## src/rtl/freq_mon_pkg.sv

```systemverilog
// Shared types and default constants for the divided-clock frequency monitor.
// Holds the FSM state enum, the 8-bit period type and its saturating increment.
package freq_mon_pkg;

    typedef enum logic [1:0] {
        IDLE    = 2'd0,
        ARM     = 2'd1,
        MEASURE = 2'd2
    } state_t;

    localparam int unsigned DEF_WINDOW  = 1024;
    localparam int unsigned DEF_PER_MIN = 4;
    localparam int unsigned DEF_PER_MAX = 5;
    localparam int unsigned DEF_TIMEOUT = 64;

    localparam int unsigned PERIOD_W = 8;
    typedef logic [PERIOD_W-1:0] period_t;
    localparam period_t PERIOD_SAT = '1;

    function automatic period_t period_inc(input period_t p);
        return (p == PERIOD_SAT) ? p : p + period_t'(1);
    endfunction

endpackage

```

## src/rtl/freq_monitor_if.sv

```systemverilog
// Control and result bundle between the frequency monitor and its consumer.
// valid is a one-cycle pulse qualifying edge_cnt; there is no ready, so the consumer must capture on the pulse.
interface freq_monitor_if #(
    parameter int CNT_W = 32
);
    import freq_mon_pkg::*;

    logic             en;
    logic             div_in;
    logic             err_clr;
    logic [CNT_W-1:0] edge_cnt;
    logic             valid;
    period_t          period_last;
    logic             period_err;
    logic             stuck;
    logic [CNT_W-1:0] err_cnt;
    logic             busy;

    modport master (
        output en, div_in, err_clr,
        input  edge_cnt, valid, period_last, period_err, stuck, err_cnt, busy
    );

    modport slave (
        input  en, div_in, err_clr,
        output edge_cnt, valid, period_last, period_err, stuck, err_cnt, busy
    );

endinterface

```

## src/rtl/freq_monitor_edge_sync.sv

```systemverilog
// Synchronizer chain plus rising-edge detector for an asynchronous level input.
// rise is a one-cycle pulse derived from the last synchronizer stage.
module edge_sync #(
    parameter int SYNC_STAGES = 2
) (
    input  logic clk,
    input  logic rst_n,
    input  logic d,
    output logic rise
);

    logic [SYNC_STAGES-1:0] sync_q;
    logic                   prev_q;

    always_ff @(posedge clk or negedge rst_n) begin
        if (!rst_n) begin
            sync_q <= '0;
            prev_q <= 1'b0;
        end else begin
            sync_q <= {sync_q[SYNC_STAGES-2:0], d};
            prev_q <= sync_q[SYNC_STAGES-1];
        end
    end

    assign rise = sync_q[SYNC_STAGES-1] & ~prev_q;

endmodule

```

## src/rtl/freq_monitor.sv

```systemverilog
// Single-clock checker for a fractional divider output: counts rising edges per window,
// measures every period against [PER_MIN, PER_MAX] and flags a stuck divider.
module freq_monitor
    import freq_mon_pkg::*;
#(
    parameter int unsigned WINDOW      = DEF_WINDOW,
    parameter int unsigned CNT_W       = 32,
    parameter int unsigned PER_MIN     = DEF_PER_MIN,
    parameter int unsigned PER_MAX     = DEF_PER_MAX,
    parameter int unsigned TIMEOUT     = DEF_TIMEOUT,
    parameter int unsigned SYNC_STAGES = 2
) (
    input  logic           clk,
    input  logic           rst_n,
    freq_monitor_if.slave  mon,
    output state_t         dbg_state
);

    localparam int unsigned      WIN_W       = (WINDOW > 1) ? $clog2(WINDOW) : 1;
    localparam logic [WIN_W-1:0] WIN_LAST    = WIN_W'(WINDOW - 1);
    localparam period_t          PMIN        = period_t'(PER_MIN);
    localparam period_t          PMAX        = period_t'(PER_MAX);
    localparam period_t          TIMEOUT_PRE = period_t'(TIMEOUT - 1);
    localparam logic [CNT_W-1:0] CNT_SAT     = '1;

    state_t           state_q;
    state_t           state_d;
    logic             busy;
    logic             measuring;
    logic             rise;

    logic [WIN_W-1:0] win_cnt_q;
    logic [CNT_W-1:0] acc_q;
    period_t          per_cnt_q;

    logic [CNT_W-1:0] edge_cnt_q;
    logic             valid_q;
    period_t          period_last_q;
    logic             period_err_q;
    logic             stuck_q;
    logic [CNT_W-1:0] err_cnt_q;

    logic             win_end;
    logic             meas_rise;
    period_t          period;
    logic             bad;
    logic             stuck_set;

    edge_sync #(
        .SYNC_STAGES (SYNC_STAGES)
    ) u_edge_sync (
        .clk   (clk),
        .rst_n (rst_n),
        .d     (mon.div_in),
        .rise  (rise)
    );

    always_ff @(posedge clk or negedge rst_n) begin
        if (!rst_n) begin
            state_q <= IDLE;
        end else begin
            state_q <= state_d;
        end
    end

    // Dropping en abandons a window at once; a window ending in that same cycle is still reported.
    always_comb begin
        state_d = state_q;
        unique case (state_q)
            IDLE:    if (mon.en) state_d = ARM;
            ARM:     if (!mon.en) state_d = IDLE;
                     else if (rise) state_d = MEASURE;
            MEASURE: if (!mon.en) state_d = IDLE;
            default: state_d = IDLE;
        endcase
    end

    always_comb begin
        busy      = 1'b0;
        measuring = 1'b0;
        dbg_state = state_q;
        unique case (state_q)
            IDLE:    ;
            ARM:     busy = 1'b1;
            MEASURE: begin
                busy      = 1'b1;
                measuring = 1'b1;
            end
            default: ;
        endcase
    end

    assign win_end   = measuring && (win_cnt_q == WIN_LAST);
    assign meas_rise = measuring && rise;
    assign period    = period_inc(per_cnt_q);
    assign bad       = meas_rise && ((period < PMIN) || (period > PMAX));
    // Fire on the cycle per_cnt steps onto TIMEOUT so the flag and the count line up.
    assign stuck_set = measuring && !rise && (per_cnt_q == TIMEOUT_PRE);

    // Outside MEASURE the counters sit at zero, so the aligning edge in ARM starts a clean window.
    always_ff @(posedge clk or negedge rst_n) begin
        if (!rst_n) begin
            win_cnt_q <= '0;
            acc_q     <= '0;
            per_cnt_q <= '0;
        end else if (!measuring) begin
            win_cnt_q <= '0;
            acc_q     <= '0;
            per_cnt_q <= '0;
        end else begin
            win_cnt_q <= win_end ? '0 : win_cnt_q + WIN_W'(1);
            acc_q     <= win_end ? '0 : acc_q + CNT_W'(rise);
            per_cnt_q <= rise ? '0 : period_inc(per_cnt_q);
        end
    end

    always_ff @(posedge clk or negedge rst_n) begin
        if (!rst_n) begin
            edge_cnt_q    <= '0;
            valid_q       <= 1'b0;
            period_last_q <= '0;
        end else begin
            valid_q <= win_end;
            if (win_end) begin
                edge_cnt_q <= acc_q + CNT_W'(rise);
            end
            if (meas_rise) begin
                period_last_q <= period;
            end
        end
    end

    // A new error in the same cycle as err_clr survives the clear.
    always_ff @(posedge clk or negedge rst_n) begin
        if (!rst_n) begin
            period_err_q <= 1'b0;
            stuck_q      <= 1'b0;
            err_cnt_q    <= '0;
        end else begin
            if (bad) begin
                period_err_q <= 1'b1;
            end else if (mon.err_clr) begin
                period_err_q <= 1'b0;
            end

            if (stuck_set) begin
                stuck_q <= 1'b1;
            end else if (mon.err_clr) begin
                stuck_q <= 1'b0;
            end

            if (mon.err_clr) begin
                err_cnt_q <= bad ? CNT_W'(1) : '0;
            end else if (bad && (err_cnt_q != CNT_SAT)) begin
                err_cnt_q <= err_cnt_q + CNT_W'(1);
            end
        end
    end

    assign mon.edge_cnt    = edge_cnt_q;
    assign mon.valid       = valid_q;
    assign mon.period_last = period_last_q;
    assign mon.period_err  = period_err_q;
    assign mon.stuck       = stuck_q;
    assign mon.err_cnt     = err_cnt_q;
    assign mon.busy        = busy;

endmodule

```

## src/flat_wrapper.sv

```systemverilog
// flat-port wrapper written by rule: the top's interface ports become plain ports
module freq_monitor_flat import freq_mon_pkg::*;
#(
    parameter int unsigned WINDOW      = DEF_WINDOW,
    parameter int unsigned CNT_W       = 32,
    parameter int unsigned PER_MIN     = DEF_PER_MIN,
    parameter int unsigned PER_MAX     = DEF_PER_MAX,
    parameter int unsigned TIMEOUT     = DEF_TIMEOUT,
    parameter int unsigned SYNC_STAGES = 2
)
  (clk, rst_n, dbg_state, mon_en, mon_div_in, mon_err_clr, mon_edge_cnt, mon_valid, mon_period_last, mon_period_err, mon_stuck, mon_err_cnt, mon_busy);
  freq_monitor_if #(.CNT_W(CNT_W)) mon_i ();
  input  logic clk;
  input  logic rst_n;
  output state_t dbg_state;
  input wire logic [$bits(mon_i.en)-1:0] mon_en;
  input wire logic [$bits(mon_i.div_in)-1:0] mon_div_in;
  input wire logic [$bits(mon_i.err_clr)-1:0] mon_err_clr;
  output wire logic [$bits(mon_i.edge_cnt)-1:0] mon_edge_cnt;
  output wire logic [$bits(mon_i.valid)-1:0] mon_valid;
  output wire logic [$bits(mon_i.period_last)-1:0] mon_period_last;
  output wire logic [$bits(mon_i.period_err)-1:0] mon_period_err;
  output wire logic [$bits(mon_i.stuck)-1:0] mon_stuck;
  output wire logic [$bits(mon_i.err_cnt)-1:0] mon_err_cnt;
  output wire logic [$bits(mon_i.busy)-1:0] mon_busy;
  assign mon_i.en = mon_en;
  assign mon_i.div_in = mon_div_in;
  assign mon_i.err_clr = mon_err_clr;
  assign mon_edge_cnt = mon_i.edge_cnt;
  assign mon_valid = mon_i.valid;
  assign mon_period_last = mon_i.period_last;
  assign mon_period_err = mon_i.period_err;
  assign mon_stuck = mon_i.stuck;
  assign mon_err_cnt = mon_i.err_cnt;
  assign mon_busy = mon_i.busy;
  freq_monitor #(.WINDOW(WINDOW), .CNT_W(CNT_W), .PER_MIN(PER_MIN), .PER_MAX(PER_MAX), .TIMEOUT(TIMEOUT), .SYNC_STAGES(SYNC_STAGES)) u_core (.clk(clk), .rst_n(rst_n), .mon(mon_i), .dbg_state(dbg_state));
endmodule
```

## config.mk

```make
export PLATFORM = asap7
export DESIGN_NAME = freq_monitor_flat
export DESIGN_NICKNAME = d
export VERILOG_FILES = /design/src/rtl/freq_mon_pkg.sv /design/src/rtl/freq_monitor_if.sv /design/src/rtl/freq_monitor_edge_sync.sv /design/src/rtl/freq_monitor.sv /design/src/flat_wrapper.sv
export SDC_FILE = /design/constraint.sdc
export NUM_CORES = 1
export LEC_CHECK = 0
export BUFFER_PORTS_ARGS = -buffer_cell BUFx2_ASAP7_75t_R
export CORE_ASPECT_RATIO = 1.1
export CORE_UTILIZATION = 55
export CORNER = TC
export CTS_BUF_LIST = BUFx8_ASAP7_75t_R BUFx16f_ASAP7_75t_R
export CTS_CLUSTER_SIZE = 25
export DETAILED_ROUTE_END_ITERATION = 10
export PLACE_DENSITY = 0.77
export REMOVE_ABC_BUFFERS = 1
export SYNTH_ARGS = -nofsm -noshare
export SYNTH_HDL_FRONTEND = slang
export SYNTH_SLANG_ARGS = --single-unit
export TNS_END_PERCENT = 10
```

## constraint.sdc

```tcl
# times in ps, capacitances in fF
create_clock -name clk -period 418 [get_ports clk]
set_clock_uncertainty 5 [all_clocks]
set_input_delay 20.9 -clock clk [delete_from_list [all_inputs] [get_ports clk]]
set_output_delay 20.9 -clock clk [all_outputs]
set_load 2 [all_outputs]
```

==> results of run 1 <==
==> per-layer routing <==
metal  GRT usage, %  vias to the layer above
M7                0                        -
M6                0                        0
M5             2.64                        0
M4             3.10                       61
M3             20.3                      392
M2             20.9                     3793
M1                -                     2524
==> registers in the layout (all words and copies together), names as in the netlist <==
signal	cells
u_core.u_edge_sync.sync_q	2
u_core.u_edge_sync.prev_q	1
u_core.acc_q	32
u_core.mon.period_err	1
u_core.mon.period_last	8
u_core.dbg_state	2
u_core.mon.stuck	1
u_core.mon.err_cnt	32
u_core.win_cnt_q	10
u_core.per_cnt_q	8
u_core.mon.valid	1
u_core.mon.edge_cnt	32
==> path summary, 6_finish.rpt <==
path	from	end	slack [ps]	cells past startpoint
worst max-delay path	u_core.acc_q[1]	u_core.acc_q[27]	31	6
worst min-delay path	rst_n	u_core.acc_q[24]	3	3
worst max register to register	u_core.acc_q[1]	u_core.acc_q[27]	31	6
worst min register to register	u_core.u_edge_sync.sync_q[0]	u_core.u_edge_sync.sync_q[1]	45	1
max in group asynchronous	rst_n	u_core.mon.edge_cnt[31]	303	4
min in group clk	mon_div_in	u_core.u_edge_sync.sync_q[0]	8	5
==> worst max-delay path, cell delays in order, from the launching register on <==
cell,delay (ps)
DFFASRHQNx1_ASAP7_75t_R,70
OR4x1_ASAP7_75t_R,47
OR4x1_ASAP7_75t_R,60
OR5x1_ASAP7_75t_R,70
OR5x1_ASAP7_75t_R,55
XOR2x2_ASAP7_75t_R,37
AND2x2_ASAP7_75t_R,20
==> logic make-up (layout without fill, tap and decap cells) <==
family          Yosys count  after routing  share of synthesized area, %
xor+xnor                 34             34                          5.54
buf+inv                 123            234                          6.75
other cells               1            130                        0.0445
flops                   130            130                          50.1
compound gates          106            106                          12.6
simple gates            261            261                          24.9
==> synthesized netlist by cell type <==
master / count
BUFx2_ASAP7_75t_R: 22
TIEHIx1_ASAP7_75t_R: 1
OR4x1_ASAP7_75t_R: 19
AO21x2_ASAP7_75t_R: 1
OA21x2_ASAP7_75t_R: 15
NOR2x1_ASAP7_75t_R: 50
AOI211x1_ASAP7_75t_R: 6
AND5x1_ASAP7_75t_R: 6
AOI21x1_ASAP7_75t_R: 7
OAI21x1_ASAP7_75t_R: 11
OR2x2_ASAP7_75t_R: 28
BUFx6f_ASAP7_75t_R: 3
NOR3x1_ASAP7_75t_R: 6
AND2x2_ASAP7_75t_R: 41
NAND2x1_ASAP7_75t_R: 13
AO32x1_ASAP7_75t_R: 1
OR3x1_ASAP7_75t_R: 39
OA31x2_ASAP7_75t_R: 2
XNOR2x2_ASAP7_75t_R: 6
INVx1_ASAP7_75t_R: 91
DFFASRHQNx1_ASAP7_75t_R: 130
AO21x1_ASAP7_75t_R: 45
BUFx3_ASAP7_75t_R: 7
XOR2x2_ASAP7_75t_R: 28
AO31x2_ASAP7_75t_R: 9
AND3x1_ASAP7_75t_R: 28
OA211x2_ASAP7_75t_R: 9
AND4x1_ASAP7_75t_R: 8
OR5x1_ASAP7_75t_R: 23
==> layout make-up <==
| cell class | count | area [sq um] | share of cell area [%] |
|---|---|---|---|
| sequential | 130 | 49.3 | 41.2 |
| clock buffer | 18 | 5.48 | 4.59 |
| multi-input combinational | 401 | 42.4 | 35.5 |
| clock inverter | 14 | 1.09 | 0.915 |
| tap | 102 | 2.97 | 2.49 |
| tie | 130 | 5.69 | 4.76 |
| inverter | 91 | 3.98 | 3.33 |
| timing repair buffer | 111 | 8.66 | 7.24 |
==> metrics by stage <==
stage               setup slack (ps)  std cells
detailed placement              35.8        953
floorplan                       -106        752
global placement                44.4        953
global route                    19.4        997
CTS                             31.5        997
finish                          31.2        997
==> power groups by stage <==
| stage | Clock (mW) | Combinational, mW | Sequential [mW] |
|---|---|---|---|
| detailed placement | 0 | 0.0536 | 0.226 |
| CTS | 0.470 | 0.0558 | 0.221 |
| global route | 0.485 | 0.0593 | 0.221 |
| floorplan | 0 | 0.0334 | 0.225 |
| finish | 0.467 | 0.0559 | 0.221 |
| global placement | 0 | 0.0532 | 0.225 |
==> cell usage in the layout (no fill, tap or decap), drive strengths merged <==
| cell type | netlist | routed |
|---|---|---|
| OA31 | 2 | 2 |
| AOI211 | 6 | 6 |
| AO31 | 9 | 9 |
| OAI21 | 11 | 11 |
| OR2 | 28 | 28 |
| AND5 | 6 | 6 |
| OR4 | 19 | 19 |
| AND4 | 8 | 8 |
| OR5 | 23 | 23 |
| AO21 | 46 | 46 |
| NOR3 | 6 | 6 |
| AOI21 | 7 | 7 |
| XNOR2 | 6 | 6 |
| NAND2 | 13 | 13 |
| DFFASRHQN | 130 | 130 |
| TIEHI | 1 | 130 |
| BUF | 32 | 129 |
| AND3 | 28 | 28 |
| AND2 | 41 | 41 |
| OA21 | 15 | 15 |
| NOR2 | 50 | 50 |
| OA211 | 9 | 9 |
| AO32 | 1 | 1 |
| INV | 91 | 105 |
| OR3 | 39 | 39 |
| XOR2 | 28 | 28 |
==> results.md, run 1 <==
STA:
- Setup repair after global routing left no endpoint under its margin.
- Subtracting the final worst setup slack from the clock period gives 387 ps.
- Across all hold checks on the routed design, the worst slack comes to 2.97 ps.
- The final period utilization is 92.5%.
- The upper clock frequency limit is 2590 MHz.
- Setup violations remaining at the end of the flow were counted as 0.
- The transition time at the pin with the least slew margin is 237 ps.
- After routing, the total negative slack on setup checks comes to 0 ps.
- The final max-slew violation count came to 0.
- Measured against its own limit, the worst slew margin works out to 26.0%.
- The number of hold-slack violations in the final timing report came to 0.

Detailed routing:
- The routed length on M4 is around 170 microns.
- The first routing iteration left 192 violations.
- The first-pass iteration count of the detailed router is 3.
- For this run, design rule violations remaining after detail routing come to 0.
- In the routed layout, each cell is associated on average with a via count of 6.79.
- The wire length after detailed routing is 1.80 mm.
- In the detailed route, the total length drawn on M3 is 955 microns.
- The highest metal layer carrying signal wires in the routed design is M5.
- The detailed router put a total of 626 microns of wire on M2.
- The via total after detailed routing is 6770.
- After detailed routing, the average wire length per cell comes to 1.80 microns.
- In this run the remaining antenna-violating nets after routing total 0.

Clock network:
- The root buffer cell is BUFx8_ASAP7_75t_R.
- The H-tree depth is 4.
- The number of buffers created by CTS is 17.
- TritonCTS built the clock tree.
- The number of setup buffers added after CTS is 0.
- No sink is reached through more buffers than the 2 on the longest clock path.
- After clock tree synthesis, the clock-pin slew on the worst setup and hold paths is between 10 and 15 ps.
- The number of buffers inserted for hold repair after clock tree synthesis is 12.
- The clock sink count is 130.
- The later pin in the worst-skew pair is clocked with a latency of ~80 ps.
- After clock tree synthesis, the repair step resized 0 gates.

Placement:
- The post-place instance area is approximately 110 sq um.
- The HPWL after detailed placement is 1.27 mm.
- Port buffering added 82 buffers.
- Routability-driven placement finished with a final weighted congestion of 0.561.

Power and ir drop:
- Of the total power, the share spent switching nets is between 20% and 30%.
- Registers are responsible for 29.7% of the overall power.
- The total design power is 0.745 mW.
- Per report_power, the clock group accounts for 62.8% of the total.
- The internal portion of the total power is ~0.53 mW.
- The net switching power is 0.215 mW.
- The highest ir drop seen on vdd is between 3 and 4 mV.
- The power density relative to cell area is 6230 nW/um^2.
- The leakage power figure is 92.1 nW.
- Per report_power, the combinational group accounts for 7.5% of the total.

Layout:
- The share of post-route cells with drive strength above 1 is between 30% and 40%.
- The number of antenna diodes in the final layout is 0.
- The count of filler cells inserted in the layout is ~900.
- The final net count is 887.
- The final core utilization is 68.4%.
- After routing the design area is around 120 sq um.
- The area growth from synthesis to layout is 21.6%.

Synthesis:
- The number of standard cells after synthesis is 655.
- Synthesis inferred 130 register bits.
- The netlist area before placement is 98.3 sq um.
- Summed over all instances, the cell type with the most area after synthesis is DFFASRHQNx1_ASAP7_75t_R.
- Each instance of the synthesized netlist takes up on average 0.150 sq um.
- The Yosys warning count is 1.
- After synthesis, the cell types taking the most area are DFFASRHQNx1_ASAP7_75t_R 50%, XOR2x2_ASAP7_75t_R 4.6%, NOR2x1_ASAP7_75t_R 4.4%.
- The area share of the leading cell type in the synthesized netlist is 50.1%.
- The register area share after synthesis is 50.1%.
- Synthesis instantiated 29 different standard cells from the library.

Global routing:
- Across every metal layer, demand over resource in global routing totals 9.60%.
- Entering global routing, the biggest net connects 79 pins.
- After global routing the overflow that remains totals 0.
- The global-route wire length before repair is 2.98 mm.
- The number of global-route vias before repair is 6397.

Floorplan:
- The die footprint is 236 sq um.
- In this run the count of I/O pins placed on the die edge is 83.
- The die boundary width is 14.7 microns.
- In this run the standard cell core region covers ~170 sq um.
- Row generation in the floorplan step produced 51 rows.
- The die is approximately 16 microns tall.
- The effective utilization at floorplan is 56.3%.

Worst setup path:
- The largest fanout on the critical path is 7.
- The kind of start point of the critical path is a flop.
- The critical path is of the flop to flop type.
- The required time of the critical path is 469 ps.
- STA classifies the critical path endpoint as a flop.
- The arrival time at the worst endpoint is between 400 and 500 ps.

Run status:
- The flow ran to the end, and the final reports show no timing, DRC or antenna violations.

Flow run:
- Max-cap violations in this run came to 0.

Worst hold path:
- The path category of the worst min-delay check is primary input to async pin.
Note: power is estimated with default switching activity, not from simulation.
==> run 2: changes to the inputs <==
GPL_TIMING_DRIVEN = 0   (was unset)
MAX_ROUTING_LAYER = M5   (was unset)
==> run 2 against run 1 <==
Compared with the run above: first-iteration DRC count down 29%; register-to-register slack worse by 20 ps; flip-flop and latch count unchanged; largest power group unchanged.
==> results.md, run 2 (synthesized netlist as in run 1, its figures left out) <==
Layout:
- The final net count was 884 (-0.34%).
- The library cells used most frequently in the layout, excluding fill and tap cells, are 130 x DFFASRHQNx1_ASAP7_75t_R, 130 x TIEHIx1_ASAP7_75t_R, 97 x INVx1_ASAP7_75t_R, 93 x BUFx2_ASAP7_75t_R, 50 x NOR2x1_ASAP7_75t_R.
- The area taken by flip-flops and latches is 49.3 sq um (unchanged).
- The count of filler cells inserted in the layout is 869 (-3.1%).
- The count of antenna diodes in the layout is 0 (unchanged).
- The multi-input combinational cell area is 42.6 sq um (+0.48%).
- The final core utilization is 68.9% (+0.46 points).
- Compared with the post-synthesis result, the final layout area differs by 22.4%.
- The share of post-route cells with drive strength above 1 is 31.0% (-0.42 points).

Clock network:
- The register clock-pin slew on the reported worst setup and hold paths is 12 ps (about the same).
- The H-tree depth came to 4 (unchanged).
- The number of buffers created by CTS is 17 (unchanged).
- The clock sink count is 130 (unchanged).
- The latest clock arrival within the worst-skew pair is 78 ps (about the same).
- Clock tree synthesis selected as its root buffer the cell BUFx8_ASAP7_75t_R.
- The clock tree from TritonCTS is done.
- The maximum number of buffers from clock root to sink is 2 (unchanged).

Global routing:
- The overall fraction of global-route tracks in use was 12.6% (+3.0 points).
- The global-route wire length before repair is 3.01 mm (+1.0%).
- The maximum number of pins on one net before global-route repair was 56 (-29%).
- The final global-route overflow total is 0 (unchanged).
- The number of global-route vias before repair is 6374 (-0.36%).

Detailed routing:
- The via total after detailed routing came to 6773 (+0.044%).
- The number of DRC violations after detailed routing is 0 (unchanged).
- The average routed wire per standard cell is 1.84 microns (+1.8%).
- The number of vias per cell after detailed routing came to 6.82 (+0.45%).
- The wire length after detailed routing is 1.82 mm (+1.4%).
- The count of antenna-violating nets left after detailed routing was 0 (unchanged).
- The routed wire length on M3 is 987 microns (+3.4%).
- The routed length on M4 is 159 microns (-3.6%).
- The DRC marker count from the first detailed-route iteration came to 136 (-29%).
- The total routed wire length on the M2 layer is 622 microns (-0.64%).
- The first-pass iteration count of the detailed router was 2 (-1).

Floorplan:
- The overall die height is 16.0 microns (unchanged).
- The effective utilization at floorplan was 56.3% (unchanged).
- The die boundary width is 14.7 microns (unchanged).
- The number of top-level pins is 83 (unchanged).
- The total core area is 175 sq um (unchanged).
- The die footprint is 236 sq um (unchanged).
- The cell row count is 51 (unchanged).

Worst setup path:
- The largest fanout on the critical path is 15 (+8).
- The endpoint kind of the worst setup timing path is a flop.
- The kind of start point of the critical path is a flop.
- The arrival time at the worst endpoint is 469 ps (+31 ps).
- The required time of the critical path is 480 ps (+12 ps).
- The critical path class is flop to flop.
- The minimum setup slack among reg-to-reg paths is 11 ps (-20 ps).

Power and ir drop:
- The total design power is 0.748 mW (+0.46%).
- The power density relative to cell area was 6220 nW/um^2 (-0.21%).
- The highest ir drop seen on vdd is 3.56 mV (+12%).
- The leakage power figure came to 93.8 nW (+1.9%).

STA:
- The number of hold-slack violations in the final timing report came to 0 (unchanged).
- The transition time at the pin with the least slew margin is 185 ps (-51.6 ps).
- The upper clock frequency limit is 2460 MHz (-4.9%).
- The final max-slew violation count is 0 (unchanged).
- The relative slew slack is 42.1% (+16 points).
- The final period utilization was 97.3% (+4.8 points).
- The post-route minimum period is 407 ps (+20.0 ps).
- The total of endpoints with negative setup slack in the final report came to 0 (unchanged).

Run status:
- The flow ran to the end, and the final reports show no timing, DRC or antenna violations.

Placement:
- The placed wire-length estimate is 1.28 mm (+0.53%).
- The placer congestion estimate is 0.591 (+5.3%).
- The quantity of I/O buffers inserted on ports is 82 (unchanged).

Worst hold path:
- The path category of the worst min-delay check is primary input to flop.

Flow run:
- The number of maximum-capacitance violations is 0 (unchanged).
[run 2: changes by cell type in the layout (fill, tap and decap cells not counted), moves of 2 or more]
cell	change
BUFx10_ASAP7_75t_R	+4
BUFx3_ASAP7_75t_R	-6
BUFx6f_ASAP7_75t_R	-3
BUFx8_ASAP7_75t_R	+3
INVx1_ASAP7_75t_R	+5
INVx2_ASAP7_75t_R	-3
INVx4_ASAP7_75t_R	-2
INVx5_ASAP7_75t_R	-4
OR3x1_ASAP7_75t_R	-2
[run 2: repair_timing]
action,CTS,global route
setup buffers,0,6
resized for setup,4,1
hold buffers,11,1
hold endpoints to repair,50,2
setup endpoints to repair,40,12
pin swaps,2,2
[run 2: worst max-delay path: stages (launching register included)]
cell	delay (ps)
DFFASRHQNx1_ASAP7_75t_R	70
OR5x1_ASAP7_75t_R	67
OR5x1_ASAP7_75t_R	64
INVx1_ASAP7_75t_R	19
AND3x2_ASAP7_75t_R	41
BUFx10_ASAP7_75t_R	33
BUFx10_ASAP7_75t_R	29
BUFx6f_ASAP7_75t_R	26
NOR2x1_ASAP7_75t_R	12
AO21x1_ASAP7_75t_R	23
[run 2: final timing paths]
path / startpoint / end / depth (start not counted)
setup / recovery: u_core.win_cnt_q[2] / u_core.mon.edge_cnt[13] / 9
max in group asynchronous: rst_n / u_core.mon.err_cnt[13] / 6
min in group asynchronous: rst_n / u_core.mon.edge_cnt[31] / 5
hold reg to reg: u_core.u_edge_sync.sync_q[0] / u_core.u_edge_sync.sync_q[1] / 1
hold / removal: mon_div_in / u_core.u_edge_sync.sync_q[0] / 5
setup reg to reg: u_core.win_cnt_q[2] / u_core.mon.edge_cnt[13] / 9
[run 2: stage by stage]
stage	setup WS [ps]	std cells	hold WS, ps	setup TNS, ps	cell area [sq um]
2_1_floorplan	-106	752	-5.26	-2860	101
3_3_place_gp	-157	936	21.5	-4730	110
3_5_place_dp	-38.7	944	21.4	-558	112
4_1_cts	4.02	986	0.611	0	120
5_1_grt	-1.03	993	7.65	-3.68	120
6_report	11.2	993	8.76	0	120
[run 2: report_power, final]
group	switching, mW	total [mW]	leakage [nW]	internal, mW
logic	0.0353	0.0577	65.4	0.0224
registers	0.00337	0.221	18.5	0.218
clock network	0.163	0.469	9.84	0.306
total	0.201	0.748	93.8	0.547
[run 2: area by class of cell]
| cell class | instances | area share, % |
|---|---|---|
| clock buffer | 21 | 4.99 |
| clock inverter | 10 | 0.460 |
| inverter | 91 | 3.31 |
| multi-input combinational | 401 | 35.4 |
| sequential | 130 | 40.9 |
| tap | 102 | 2.47 |
| tie | 130 | 4.72 |
| timing repair buffer | 108 | 7.71 |
[run 2: metal layers]
metal	up-vias	global-route usage (%)	part of all wire (%)
M1	2516	-	-
M2	3802	20.7	34
M3	393	20.5	54
M4	62	3.03	8.7
M5	0	2.74	2.9
M6	0	-	0
M7	-	-	0
